===== src/rtl/axi_wdata_burst_gen.sv =====
// Burst write-data source: takes one (len, seed, step) command and emits an
// arithmetic-progression beat stream with valid/ready/last, all outputs registered.
module axi_wdata_burst_gen #(
    parameter int DATA_W = 32,
    parameter int LEN_W  = 8
) (
    input  logic              clk,
    input  logic              rst_n,
    input  logic              cmd_valid,
    output logic              cmd_ready,
    input  logic [LEN_W-1:0]  cmd_len,
    input  logic [DATA_W-1:0] cmd_seed,
    input  logic [DATA_W-1:0] cmd_step,
    output logic              valid_out,
    input  logic              ready_in,
    output logic [DATA_W-1:0] data_out,
    output logic              last_out,
    output logic [LEN_W-1:0]  beat_idx,
    output logic              busy,
    output logic              done
);

    typedef enum logic {
        IDLE_S  = 1'b0,
        BURST_S = 1'b1
    } state_t;

    state_t              state_q, state_d;
    logic                cmd_ready_q, cmd_ready_d;
    logic                valid_q, valid_d;
    logic [DATA_W-1:0]   data_q, data_d;
    logic                last_q, last_d;
    logic [LEN_W-1:0]    idx_q, idx_d;
    logic                done_q, done_d;
    logic [LEN_W-1:0]    len_q, len_d;
    logic [DATA_W-1:0]   step_q, step_d;
    logic [LEN_W-1:0]    idx_inc_s;

    assign idx_inc_s = idx_q + LEN_W'(1);

    // State and output registers.
    always_ff @(posedge clk or negedge rst_n) begin
        if (!rst_n) begin
            state_q     <= IDLE_S;
            cmd_ready_q <= 1'b0;
            valid_q     <= 1'b0;
            data_q      <= {DATA_W{1'b0}};
            last_q      <= 1'b0;
            idx_q       <= {LEN_W{1'b0}};
            done_q      <= 1'b0;
            len_q       <= {LEN_W{1'b0}};
            step_q      <= {DATA_W{1'b0}};
        end else begin
            state_q     <= state_d;
            cmd_ready_q <= cmd_ready_d;
            valid_q     <= valid_d;
            data_q      <= data_d;
            last_q      <= last_d;
            idx_q       <= idx_d;
            done_q      <= done_d;
            len_q       <= len_d;
            step_q      <= step_d;
        end
    end

    // Next-state logic: command accept, beat advance, stall hold.
    always_comb begin
        state_d     = state_q;
        cmd_ready_d = cmd_ready_q;
        valid_d     = valid_q;
        data_d      = data_q;
        last_d      = last_q;
        idx_d       = idx_q;
        done_d      = 1'b0;
        len_d       = len_q;
        step_d      = step_q;
        case (state_q)
            IDLE_S: begin
                // cmd_ready comes up on the first edge after reset and stays up while idle.
                cmd_ready_d = 1'b1;
                if (cmd_valid && cmd_ready_q) begin
                    state_d     = BURST_S;
                    cmd_ready_d = 1'b0;
                    valid_d     = 1'b1;
                    data_d      = cmd_seed;
                    idx_d       = {LEN_W{1'b0}};
                    last_d      = (cmd_len == {LEN_W{1'b0}});
                    len_d       = cmd_len;
                    step_d      = cmd_step;
                end else begin
                    valid_d = 1'b0;
                end
            end
            BURST_S: begin
                if (valid_q && ready_in) begin
                    if (last_q) begin
                        state_d     = IDLE_S;
                        cmd_ready_d = 1'b1;
                        valid_d     = 1'b0;
                        last_d      = 1'b0;
                        done_d      = 1'b1;
                    end else begin
                        data_d = data_q + step_q;
                        idx_d  = idx_inc_s;
                        last_d = (idx_inc_s == len_q);
                    end
                end else begin
                    valid_d = valid_q;
                end
            end
            default: begin
                state_d     = IDLE_S;
                cmd_ready_d = 1'b0;
                valid_d     = 1'b0;
                last_d      = 1'b0;
            end
        endcase
    end

    assign cmd_ready = cmd_ready_q;
    assign valid_out = valid_q;
    assign data_out  = data_q;
    assign last_out  = last_q;
    assign beat_idx  = idx_q;
    assign busy      = (state_q == BURST_S);
    assign done      = done_q;

endmodule


===== config.mk =====
export PLATFORM = ihp-sg13g2
export DESIGN_NAME = axi_wdata_burst_gen
export DESIGN_NICKNAME = d
export VERILOG_FILES = /design/src/rtl/axi_wdata_burst_gen.sv
export SDC_FILE = /design/constraint.sdc
export NUM_CORES = 1
export LEC_CHECK = 0
export BUFFER_PORTS_ARGS = -buffer_cell sg13g2_buf_2
export CORE_MARGIN = 20
export CORE_UTILIZATION = 41
export CTS_CLUSTER_SIZE = 4
export DETAILED_ROUTE_END_ITERATION = 12
export PLACE_DENSITY = 0.67
export RECOVER_POWER = 100
export SYNTH_ARGS = -nofsm -noshare
export SYNTH_HDL_FRONTEND = slang
export SYNTH_SLANG_ARGS = --single-unit
export TNS_END_PERCENT = 20

===== constraint.sdc =====
create_clock -name clk -period 4.2 [get_ports clk]
set_clock_uncertainty 0.05 [all_clocks]
set_input_delay 0.21 -clock clk [delete_from_list [all_inputs] [get_ports clk]]
set_output_delay 0.21 -clock clk [all_outputs]
set_load 0.02 [all_outputs]

==> results of run 1 <==
## metrics by stage
step / util (%) / area (um2) / hold WS, ps / setup slack, ps
floorplan: - / 10000 / 249 / 2010
global placement: 46.5 / 11000 / 260 / 1800
detailed placement: 46.5 / 11000 / 260 / 1730
CTS: 49.9 / 11800 / 28.6 / 1720
global route: 49.4 / 11700 / 17.4 / 1330
finish: 49.4 / 11700 / 50.0 / 1550
## where the power goes
| group | total [W] | switching (W) | internal, W |
|---|---|---|---|
| clock | 0.000848 | 0.000269 | 0.000578 |
| sequential | 0.00190 | 0.000305 | 0.00160 |
| combinational | 0.00200 | 0.00115 | 0.000853 |
## final timing paths
path	from	to	slack, ps	cells past startpoint
min in group asynchronous	rst_n	done$_DFF_PN0_	140	1
worst max register to register	step_q[1]$_DFFE_PN0P_	data_out[28]$_DFFE_PN0P_	1550	13
max in group asynchronous	rst_n	data_out[9]$_DFFE_PN0P_	2900	6
worst min-delay path	cmd_step[2]	step_q[2]$_DFFE_PN0P_	50	2
worst min register to register	len_q[0]$_DFFE_PN0P_	len_q[0]$_DFFE_PN0P_	270	1
worst max-delay path	step_q[1]$_DFFE_PN0P_	data_out[28]$_DFFE_PN0P_	1550	13
## state kept, by name, summed over array words and instances (netlist names)
signal	flops
data_out	32
step_q	32
beat_idx	8
len_q	8
busy	1
cmd_ready	1
done	1
last_out	1
valid_out	1
## cell families (layout without fill, tap and decap cells)
group	after synthesis	count (layout)	synth area share, %
buffers and inverters	86	236	7.44
flip-flops	85	85	41.5
AND/OR/NAND/NOR	221	221	19.6
XOR/XNOR	39	39	5.64
multiplexers	43	43	7.79
AO/OA/AOI/OAI	182	182	18.1
## layout by cell type, fill, tap and decap left out, types with 18 or more instances in the layout
master and count:
buf_1 99, a22oi_1 26, inv_1 44, nor2_1 49
a21oi_1 44, xor2_1 18, nor3_1 21, nand3_1 37
o21ai_1 88, mux2_1 42, buf_2 74, dfrbpq_1 85
xnor2_1 21, nand2_1 39
## layout make-up
type                       instances  area [um2]  share of cell area, %
clock buffer                      17         749                   6.43
clock inverter                    11        59.9                  0.513
inverter                          35         198                   1.70
multi-input combinational        485        5100                   43.7
sequential                        85        4160                   35.7
timing repair buffer             173        1390                   11.9
## worst reg2reg max path: stages (launching register included)
cell      delay [ps]
dfrbpq_1         220
a22oi_1          110
nor4_1           250
o21ai_1          230
a221oi_1         250
o21ai_1          100
o21ai_1          150
a221oi_1         190
nor4_1           330
or2_1            200
a21oi_1          100
xor2_1           120
and3_1           100
or3_1            140
## per-layer routing
layer | GRT usage [%] | part of all wire (%) | up-vias
Metal5 | 0 | 0.057 | -
Metal2 | 19.7 | 53 | 2454
Metal3 | 12.7 | 45 | 120
Metal4 | 0 | 2.1 | 4
Metal1 | - | - | 2667
==> summary.txt, run 1 <==
Status
  – Status: complete, but fails checks
  – Failing checks: fanout limit

Clocking
  – Post-CTS Setup Bufs: 0
  – CTS clk-pin slew, worst paths: 30 ps
  – Hold_buf cts: 0
  – Sinks on the clock net: 85
  – Worst skew pair latency: 300 ps
  – Cts repair resizes: 0
  – CTS tree: done
  – CTS H-tree depth: 4
  – Clock root cell: buf_8
  – Total CTS buffers: 17
  – CTS Buffer Depth: 2

Synth
  – Dominant cells by area after synthesis: dfrbpq_1 41%, o21ai_1 7.9%, mux2_1 7.6%
  – Post-Syn Instances: 656
  – Post-Syn Area: 10,000 um2
  – Avg Inst Size Synth: 15.3 um2
  – Top-area cell type share of the netlist area: 41.5%
  – Post-synth net total: 732
  – Syn. warnings: 1
  – Unique masters post-synth: 35
  – Most frequent cell after synthesis: o21ai_1
  – Cell taking the most area after synthesis: dfrbpq_1
  – Top FF cell, synth: dfrbpq_1
  – Yosys reg bits: 85
  – Sequential fraction of the synthesis area: 41.5%
  – Most frequent cells after synthesis: 88 x o21ai_1, 85 x dfrbpq_1, 49 x nor2_1

Routing
  – Metal4 wire length: 484 um
  – WL final: 22,700 um
  – Routed wl Metal3: 10,200 um
  – WL/cell: 28.1 um
  – ANT nets after route: 0
  – DRC Markers: 0
  – DRT Pass-1 Iters: 4
  – Metal2 WL: 11,900 um
  – DR vias: 5,245
  – DR iter-0 viols: 314
  – Vias per cell: 6.51

Floorplan
  – Tap cells: 0
  – Core area: 23,600 um2
  – Die height: 197 um
  – FP Rows: 40
  – Die Wd: 197 um
  – Initial Util: 42.6%
  – # IOs: 121
  – Die Area: 38,600 um2

Finish
  – Fill cells: 1,441
  – Layout Nets: 873
  – Layout Area Growth over Synthesis: 16.1%
  – Share of layout cells above drive strength 1: 11.8%
  – N_diodes: 0
  – Final non-filler cell total: 806

Global route
  – Initial antenna violation count: 0
  – Tot GR Track Use: 7.90%
  – First-pass GRT wire length: 35,400 um
  – Largest net degree at the start of global routing: 17
  – Global route total overflow: 0
  – Vias in the first global route: 5,293

Placed design
  – PortBufs: 120
  – Placed Cells: 778
  – Final HPWL DP: 18,200 um
  – GP Congestion: 0.554

Setup path
  – Cell Chain, Critical Path: a22oi_1 -> nor4_1 -> o21ai_1 -> a221oi_1 -> o21ai_1 -> o21ai_1 -> a221oi_1 -> nor4_1 -> or2_1 -> a21oi_1 -> xor2_1 -> and3_1 -> or3_1
  – Critical Path End Type: flip-flop
  – Worst Path Arrival: 2790 ps
  – CP max FO: 6
  – Startpoint types: flip-flop
  – CP required: 4340 ps
  – Worst Path Buf+Inv: 0
  – Crit path max-delay family: compound AO/OA/AOI/OAI gates
  – Slowest CP cell: nor4_1
  – CP most frequent cell: o21ai_1
  – Worst Path Class, Setup: reg2reg
  – CP max stage delay: 330 ps

Timing
  – Worst slew pin tran: 369 ps
  – Peak Freq: 0.377 GHz
  – Max-fanout violation count: 1
  – Final Hold Vio Count: 0
  – Max-slew violation count: 0
  – Sum Neg Setup Slack: 0 ps
  – Post-layout min period: 2650 ps
  – Final worst path period share: 63.2%
  – Max-slew headroom: 85.3%
  – Setup-failing EPs final: 0
  – RSZ-0062 raised after global routing: false

Run
  – Max Cap Viol: 0

Pwr
  – Power, Total: 0.00475 W
  – Leakage power: 803 nW
  – Worst VDD drop: 2.76 mV
  – Pwr per Cell Area: 407 nW/um2

Min path
  – Hold Crit Class: in2reg
No activity file was read; power rests on OpenSTA's default activity.
==> run 2: changes to the inputs <==
- ABC_AREA: default -> 1
- PLACE_DENSITY: 0.67 -> 0.68
- clock period: 4.2 -> 2.7 ns (I/O delays scaled with it)
==> summary.txt, run 2 <==
Status
  – Status: complete, but fails checks
  – Failing checks: fanout limit, setup timing

Clocking
  – CTS H-tree depth: 4 (unchanged)
  – Total CTS buffers: 17 (unchanged)
  – Worst skew pair latency: 300 ps (about the same)
  – CTS tree: done
  – Sinks on the clock net: 85 (unchanged)
  – CTS clk-pin slew, worst paths: 30 ps (about the same)
  – Clock root cell: buf_8
  – CTS Buffer Depth: 2 (unchanged)

Pwr
  – Worst VDD drop: 19.0 mV (+590%)
  – Pwr per Cell Area: 583 nW/um2 (+43%)
  – Power, Total: 0.00720 W (+52%)
  – Leakage power: 651 nW (-19%)

Synth
  – Most frequent cells after synthesis: 112 x nand2_1, 87 x inv_1, 85 x dfrbpq_1
  – Post-Syn Area: 9190 um2 (-8.5%)
  – Post-Syn Instances: 648 (-1.2%)
  – Dominant cells by area after synthesis: dfrbpq_1 45%, nand2_1 8.8%, o21ai_1 6.3%
  – Avg Inst Size Synth: 14.2 um2 (-7.4%)
  – Yosys reg bits: 85 (unchanged)
  – Post-synth net total: 724 (-1.1%)
  – Sequential fraction of the synthesis area: 45.3% (+3.8 points)
  – Top FF cell, synth: dfrbpq_1
  – Syn. warnings: 1 (unchanged)
  – Top-area cell type share of the netlist area: 45.3% (+3.8 points)
  – Cell taking the most area after synthesis: dfrbpq_1
  – Most frequent cell after synthesis: nand2_1
  – Unique masters post-synth: 28 (-20%)

Timing
  – Peak Freq: 0.358 GHz (-5.0%)
  – Worst setup margin: -91.2 ps (-1640 ps)
  – Max-slew violation count: 0 (unchanged)
  – RSZ-0062 raised after global routing: true
  – Post-layout min period: 2790 ps (+138 ps)
  – Max-fanout violation count: 1 (unchanged)
  – Worst slew pin tran: 278 ps (-90.7 ps)
  – Max-slew headroom: 88.9% (+3.6 points)
  – Setup-failing EPs final: 4 (+4)
  – Final Hold Vio Count: 0 (unchanged)
  – Final worst path period share: 103% (+40 points)

Setup path
  – Startpoint types: flip-flop
  – CP max stage delay: 190 ps (-140 ps)
  – CP max FO: 3 (-3)
  – Worst Path Arrival: 2930 ps (+140 ps)
  – CP most frequent cell: nand2_2
  – Worst Path Class, Setup: reg2reg
  – Critical Path End Type: flip-flop
  – CP required: 2830 ps (-1510 ps)
  – Slowest CP cell: dfrbpq_2

Global route
  – Metal2 usage in global routing: 20.4% (+0.72 points)
  – GR Layer Usage Metal4: 0.161% (+0.16 points)
  – Metal3 Resource Use GR: 12.7% (+0.052 points)
  – Vias in the first global route: 5,223 (-1.3%)
  – Initial antenna violation count: 0 (unchanged)
  – First-pass GRT wire length: 33,700 um (-4.8%)
  – Global route total overflow: 0 (unchanged)
  – Top Usage Layer GRT: Metal2
  – Tot GR Track Use: 8.11% (+0.20 points)
  – Largest net degree at the start of global routing: 17 (unchanged)

Placed design
  – DP Area: 10,400 um2 (-5.4%)
  – GP Congestion: 0.532 (-3.9%)
  – Final HPWL DP: 16,300 um (-11%)
  – Placed Cells: 791 (+1.7%)
  – PortBufs: 120 (unchanged)

Finish
  – Share of layout cells above drive strength 1: 18.1% (+6.3 points)
  – Final non-filler cell total: 916 (+14%)
  – Finished Cell Area: 12,300 um2 (+5.9%)
  – Layout Area Growth over Synthesis: 34.3%
  – Most frequent cells in the layout: 113 x buf_1, 106 x nand2_1, 99 x buf_2
  – Fill cells: 1,205 (-16%)
  – Most common cell after layout, fill and taps aside: buf_1
  – Layout Nets: 983 (+13%)
  – N_diodes: 0 (unchanged)

Routing
  – ANT nets after route: 0 (unchanged)
  – DRT Pass-1 Iters: 4 (unchanged)
  – DRC Markers: 0 (unchanged)
  – WL final: 21,900 um (-3.5%)
  – WL/cell: 23.9 um (-15%)
  – Vias per cell: 5.54 (-15%)
  – DR iter-0 viols: 271 (-14%)
  – DR vias: 5,074 (-3.3%)

Floorplan
  – Die height: 190 um (-3.5%)
  – FP Rows: 38 (-5.0%)
  – Core area: 21,400 um2 (-9.1%)
  – Die Area: 36,000 um2 (-6.8%)
  – Die Wd: 190 um (-3.5%)
  – Tap cells: 0 (unchanged)
  – Initial Util: 42.9% (+0.28 points)
  – # IOs: 121 (unchanged)

Run
  – Max Cap Viol: 0 (unchanged)

Min path
  – Hold Crit Class: in2reg
[run 2: cell count changes in the layout (fill, tap and decap cells not counted), moves of 24 or more]
cell,previous run,this run
inv_1,44,98
nand2_2,0,37
nand2_1,39,106
dlygate4sd3_1,0,47
o21ai_1,88,64
buf_2,74,99
[run 2: per-layer routing]
metal | up-vias | wire (um) | share of wire (%)
Metal1 | 2666 | - | -
Metal3 | 114 | 9580 | 44
Metal5 | - | 0 | 0
Metal4 | 0 | 462 | 2.1
Metal2 | 2294 | 11800 | 54
[run 2: layout make-up]
cell class | instances | area [um2] | share of cell area, %
flip-flops and latches | 85 | 4170 | 33.8
clock buffers | 17 | 749 | 6.07
inverters | 88 | 484 | 3.92
clock inverters | 11 | 59.9 | 0.485
multi-input cells | 454 | 4350 | 35.2
repair buffers | 261 | 2530 | 20.5
[run 2: stage by stage]
| step | hold WS [ps] | utilization (%) | setup TNS [ps] | setup WS [ps] |
|---|---|---|---|---|
| after floorplan | 182 | - | 0 | 156 |
| after global placement | 241 | 48.4 | 0 | 72.4 |
| after detailed placement | 243 | 48.4 | -115 | -75.1 |
| after CTS | 5.47 | 57.1 | -64.5 | -35.0 |
| after global routing | 24.5 | 57.6 | -2050 | -352 |
| final | 34.4 | 57.6 | -236 | -91.2 |
[run 2: final timing paths]
check,startpoint,to,slack (ps),cells past startpoint
max reg2reg,step_q[0]$_DFFE_PN0P_,data_out[30]$_DFFE_PN0P_,-90,35
max,step_q[0]$_DFFE_PN0P_,data_out[30]$_DFFE_PN0P_,-90,35
min,cmd_seed[12],data_out[12]$_DFFE_PN0P_,30,3
min in group asynchronous,rst_n,data_out[23]$_DFFE_PN0P_,70,1
max in group asynchronous,rst_n,step_q[9]$_DFFE_PN0P_,1750,4
min reg2reg,len_q[1]$_DFFE_PN0P_,len_q[1]$_DFFE_PN0P_,250,2
[run 2: critical path, delay by kind of cell (launching register included)]
kind            cells  cell delay (ps)
compound gates      1              150
flops               1              190
simple gates       34             2290
[run 2: cell families (layout without fill, tap and decap cells)]
kind of cell	Yosys count	in the layout	share of synthesized area (%)
and+or+nand+nor	263	263	23.6
AOI/OAI and AO/OA	136	136	14.0
buffers and inverters	109	377	7.68
DFF	85	85	45.3
xor gates and xnor gates	35	35	5.53
muxes	20	20	3.97
[run 2: power breakdown]
group / internal, W / total, W / switching (W)
Combinational: 0.00135 / 0.00312 / 0.00177
Clock: 0.000899 / 0.00132 / 0.000419
Sequential: 0.00248 / 0.00276 / 0.000281
[run 2: timing repair]
item,in CTS,in global routing
endpoints found under the hold margin,47,0
setup buffers,39,18
resized for setup,5,16
pin swaps,4,6
setup endpoints to repair,4,10
hold buffers,47,0
==> run 3: changes to the inputs <==
- BUFFER_PORTS_ARGS: -buffer_cell sg13g2_buf_2 -> -buffer_cell sg13g2_buf_4
- TNS_END_PERCENT: 20 -> 1
==> summary.txt, run 3 (synthesized netlist as in run 2, its figures left out) <==
Status
  – Status: complete, but fails checks
  – Failing checks: fanout limit, setup timing

Floorplan
  – FP Rows: 38 (unchanged)
  – Die height: 190 um (unchanged)
  – Die Area: 36,000 um2 (unchanged)
  – Die Wd: 190 um (unchanged)
  – Tap cells: 0 (unchanged)
  – Core area: 21,400 um2 (unchanged)
  – # IOs: 121 (unchanged)
  – Initial Util: 42.9% (unchanged)

Setup path
  – Critical Path End Type: flip-flop
  – R2r setup slk: -230 ps (-140 ps)
  – Worst Path Arrival: 3070 ps (+140 ps)
  – Slowest CP cell: dfrbpq_1
  – CP required: 2830 ps (about the same)
  – Reg2Reg Depth: 35 (unchanged)
  – CP max stage delay: 230 ps (+40 ps)
  – Worst Path Class, Setup: reg2reg
  – CP max FO: 4 (+1)
  – Worst R2R End: data_out[18]$_DFFE_PN0P_
  – Reg-to-reg critical path startpoint: data_out[2]$_DFFE_PN0P_
  – CP most frequent cell: buf_1
  – Startpoint types: flip-flop

Routing
  – DR iter-0 viols: 286 (+5.5%)
  – WL/cell: 24.0 um (+0.33%)
  – Vias per cell: 5.53 (-0.26%)
  – DR vias: 5,304 (+4.5%)
  – DRT Pass-1 Iters: 4 (unchanged)
  – ANT nets after route: 0 (unchanged)
  – WL final: 23,000 um (+5.1%)
  – DRC Markers: 0 (unchanged)

Timing
  – Final worst path period share: 109% (+5.2 points)
  – Worst setup margin: -232 ps (-141 ps)
  – Final Hold Vio Count: 0 (unchanged)
  – Max-slew violation count: 0 (unchanged)
  – Hold slack: 14.2 ps (-20.2 ps)
  – Peak Freq: 0.341 GHz (-4.8%)
  – Post-layout min period: 2930 ps (+141 ps)
  – Max-fanout violation count: 1 (unchanged)
  – Worst slew pin tran: 331 ps (+52.5 ps)
  – Setup-failing EPs final: 11 (+7)
  – Max-slew headroom: 86.8% (-2.1 points)
  – RSZ-0062 raised after global routing: true

Min path
  – Hold Crit Class: in2reg
  – Hold endpoint: data_out[4]$_DFFE_PN0P_
  – Hold depth: 3 (unchanged)
  – Hold Startpoint: cmd_seed[4]

Clocking
  – CTS clk-pin slew, worst paths: 30 ps (about the same)
  – CTS H-tree depth: 4 (unchanged)
  – Sinks on the clock net: 85 (unchanged)
  – CTS tree: done
  – Clock root cell: buf_8
  – CTS Buffer Depth: 2 (unchanged)
  – Total CTS buffers: 17 (unchanged)
  – Worst skew pair latency: 300 ps (about the same)

Placed design
  – Placement Setup Slack: -50.7 ps (+24.4 ps)
  – Final HPWL DP: 16,500 um (+1.4%)
  – PortBufs: 120 (unchanged)
  – GP Congestion: 0.535 (+0.53%)

Global route
  – First-pass GRT wire length: 35,500 um (+5.5%)
  – Tot GR Track Use: 8.51% (+0.41 points)
  – Initial antenna violation count: 0 (unchanged)
  – Vias in the first global route: 5,458 (+4.5%)
  – Largest net degree at the start of global routing: 17 (unchanged)
  – Global route total overflow: 0 (unchanged)

Finish
  – Layout Area Growth over Synthesis: 44.9%
  – Layout Nets: 1,027 (+4.5%)
  – Share of layout cells above drive strength 1: 20.0% (+1.9 points)
  – Most common cell after layout, fill and taps aside: buf_1
  – Most frequent cells in the layout: 133 x buf_1, 113 x buf_4, 102 x nand2_1
  – N_diodes: 0 (unchanged)

Run
  – Max Cap Viol: 0 (unchanged)

Pwr
  – Worst VDD drop: 8.93 mV (-53%)
  – Leakage power: 623 nW (-4.3%)
  – Pwr per Cell Area: 572 nW/um2 (-2.0%)
  – Power, Total: 0.00761 W (+5.7%)
-- run 3: repair_timing --
item	in CTS	in global routing
pin swaps	4	13
setup buffers	83	18
endpoints found under the hold margin	50	2
resized for setup	4	22
hold buffers	46	2
setup endpoints to repair	3	13
-- run 3: layout make-up --
type | count | area [um2]
clock buffers | 17 | 749
fillers | 1094 | 8130
inverters | 88 | 484
repair buffers | 305 | 3490
multi-input cells | 454 | 4360
clock inverters | 11 | 59.9
flip-flops and latches | 85 | 4170
-- run 3: worst max-delay path by stage --
| stage | cells after the start | from | to |
|---|---|---|---|
| after floorplan | 35 | data_out[0]$_DFFE_PN0P_ | data_out[30]$_DFFE_PN0P_ |
| after global placement | 35 | step_q[0]$_DFFE_PN0P_ | data_out[30]$_DFFE_PN0P_ |
| after detailed placement | 35 | step_q[0]$_DFFE_PN0P_ | data_out[30]$_DFFE_PN0P_ |
| after CTS | 38 | data_out[0]$_DFFE_PN0P_ | data_out[4]$_DFFE_PN0P_ |
| after global routing | 36 | data_out[2]$_DFFE_PN0P_ | data_out[30]$_DFFE_PN0P_ |
| final | 35 | data_out[2]$_DFFE_PN0P_ | data_out[18]$_DFFE_PN0P_ |
-- run 3: where the power goes --
| group | internal (W) | switching, W |
|---|---|---|
| clock | 0.000899 | 0.000429 |
| sequential | 0.00248 | 0.000293 |
| combinational | 0.00162 | 0.00189 |
-- run 3: critical path: cells and delay by family, from the launching register on --
family	cells	cell delay, ps
AOI/OAI and AO/OA	1	40
xor gates and xnor gates	1	180
buffers and inverters	11	800
DFF	1	230
and+or+nand+nor	22	1530
-- run 3: metrics by stage --
stage / instance area, um2 / setup TNS, ps / util [%] / std cells
2_1_floorplan: 9190 / 0 / - / 648
3_3_place_gp: 11000 / 0 / 51.4 / 791
3_5_place_dp: 11000 / -116 / 51.4 / 791
4_1_cts: 13200 / 0 / 61.6 / 948
5_1_grt: 13300 / -4080 / 62.1 / 960
6_report: 13300 / -1500 / 62.1 / 960
-- run 3: per-layer routing --
metal	share of wire (%)	GRT usage (%)	wire length, um	vias up
Metal5	0	0	0	-
Metal2	52	21.7	12100	2370
Metal1	-	-	-	2748
Metal4	5.3	0.383	1210	0
Metal3	42	13.0	9730	186
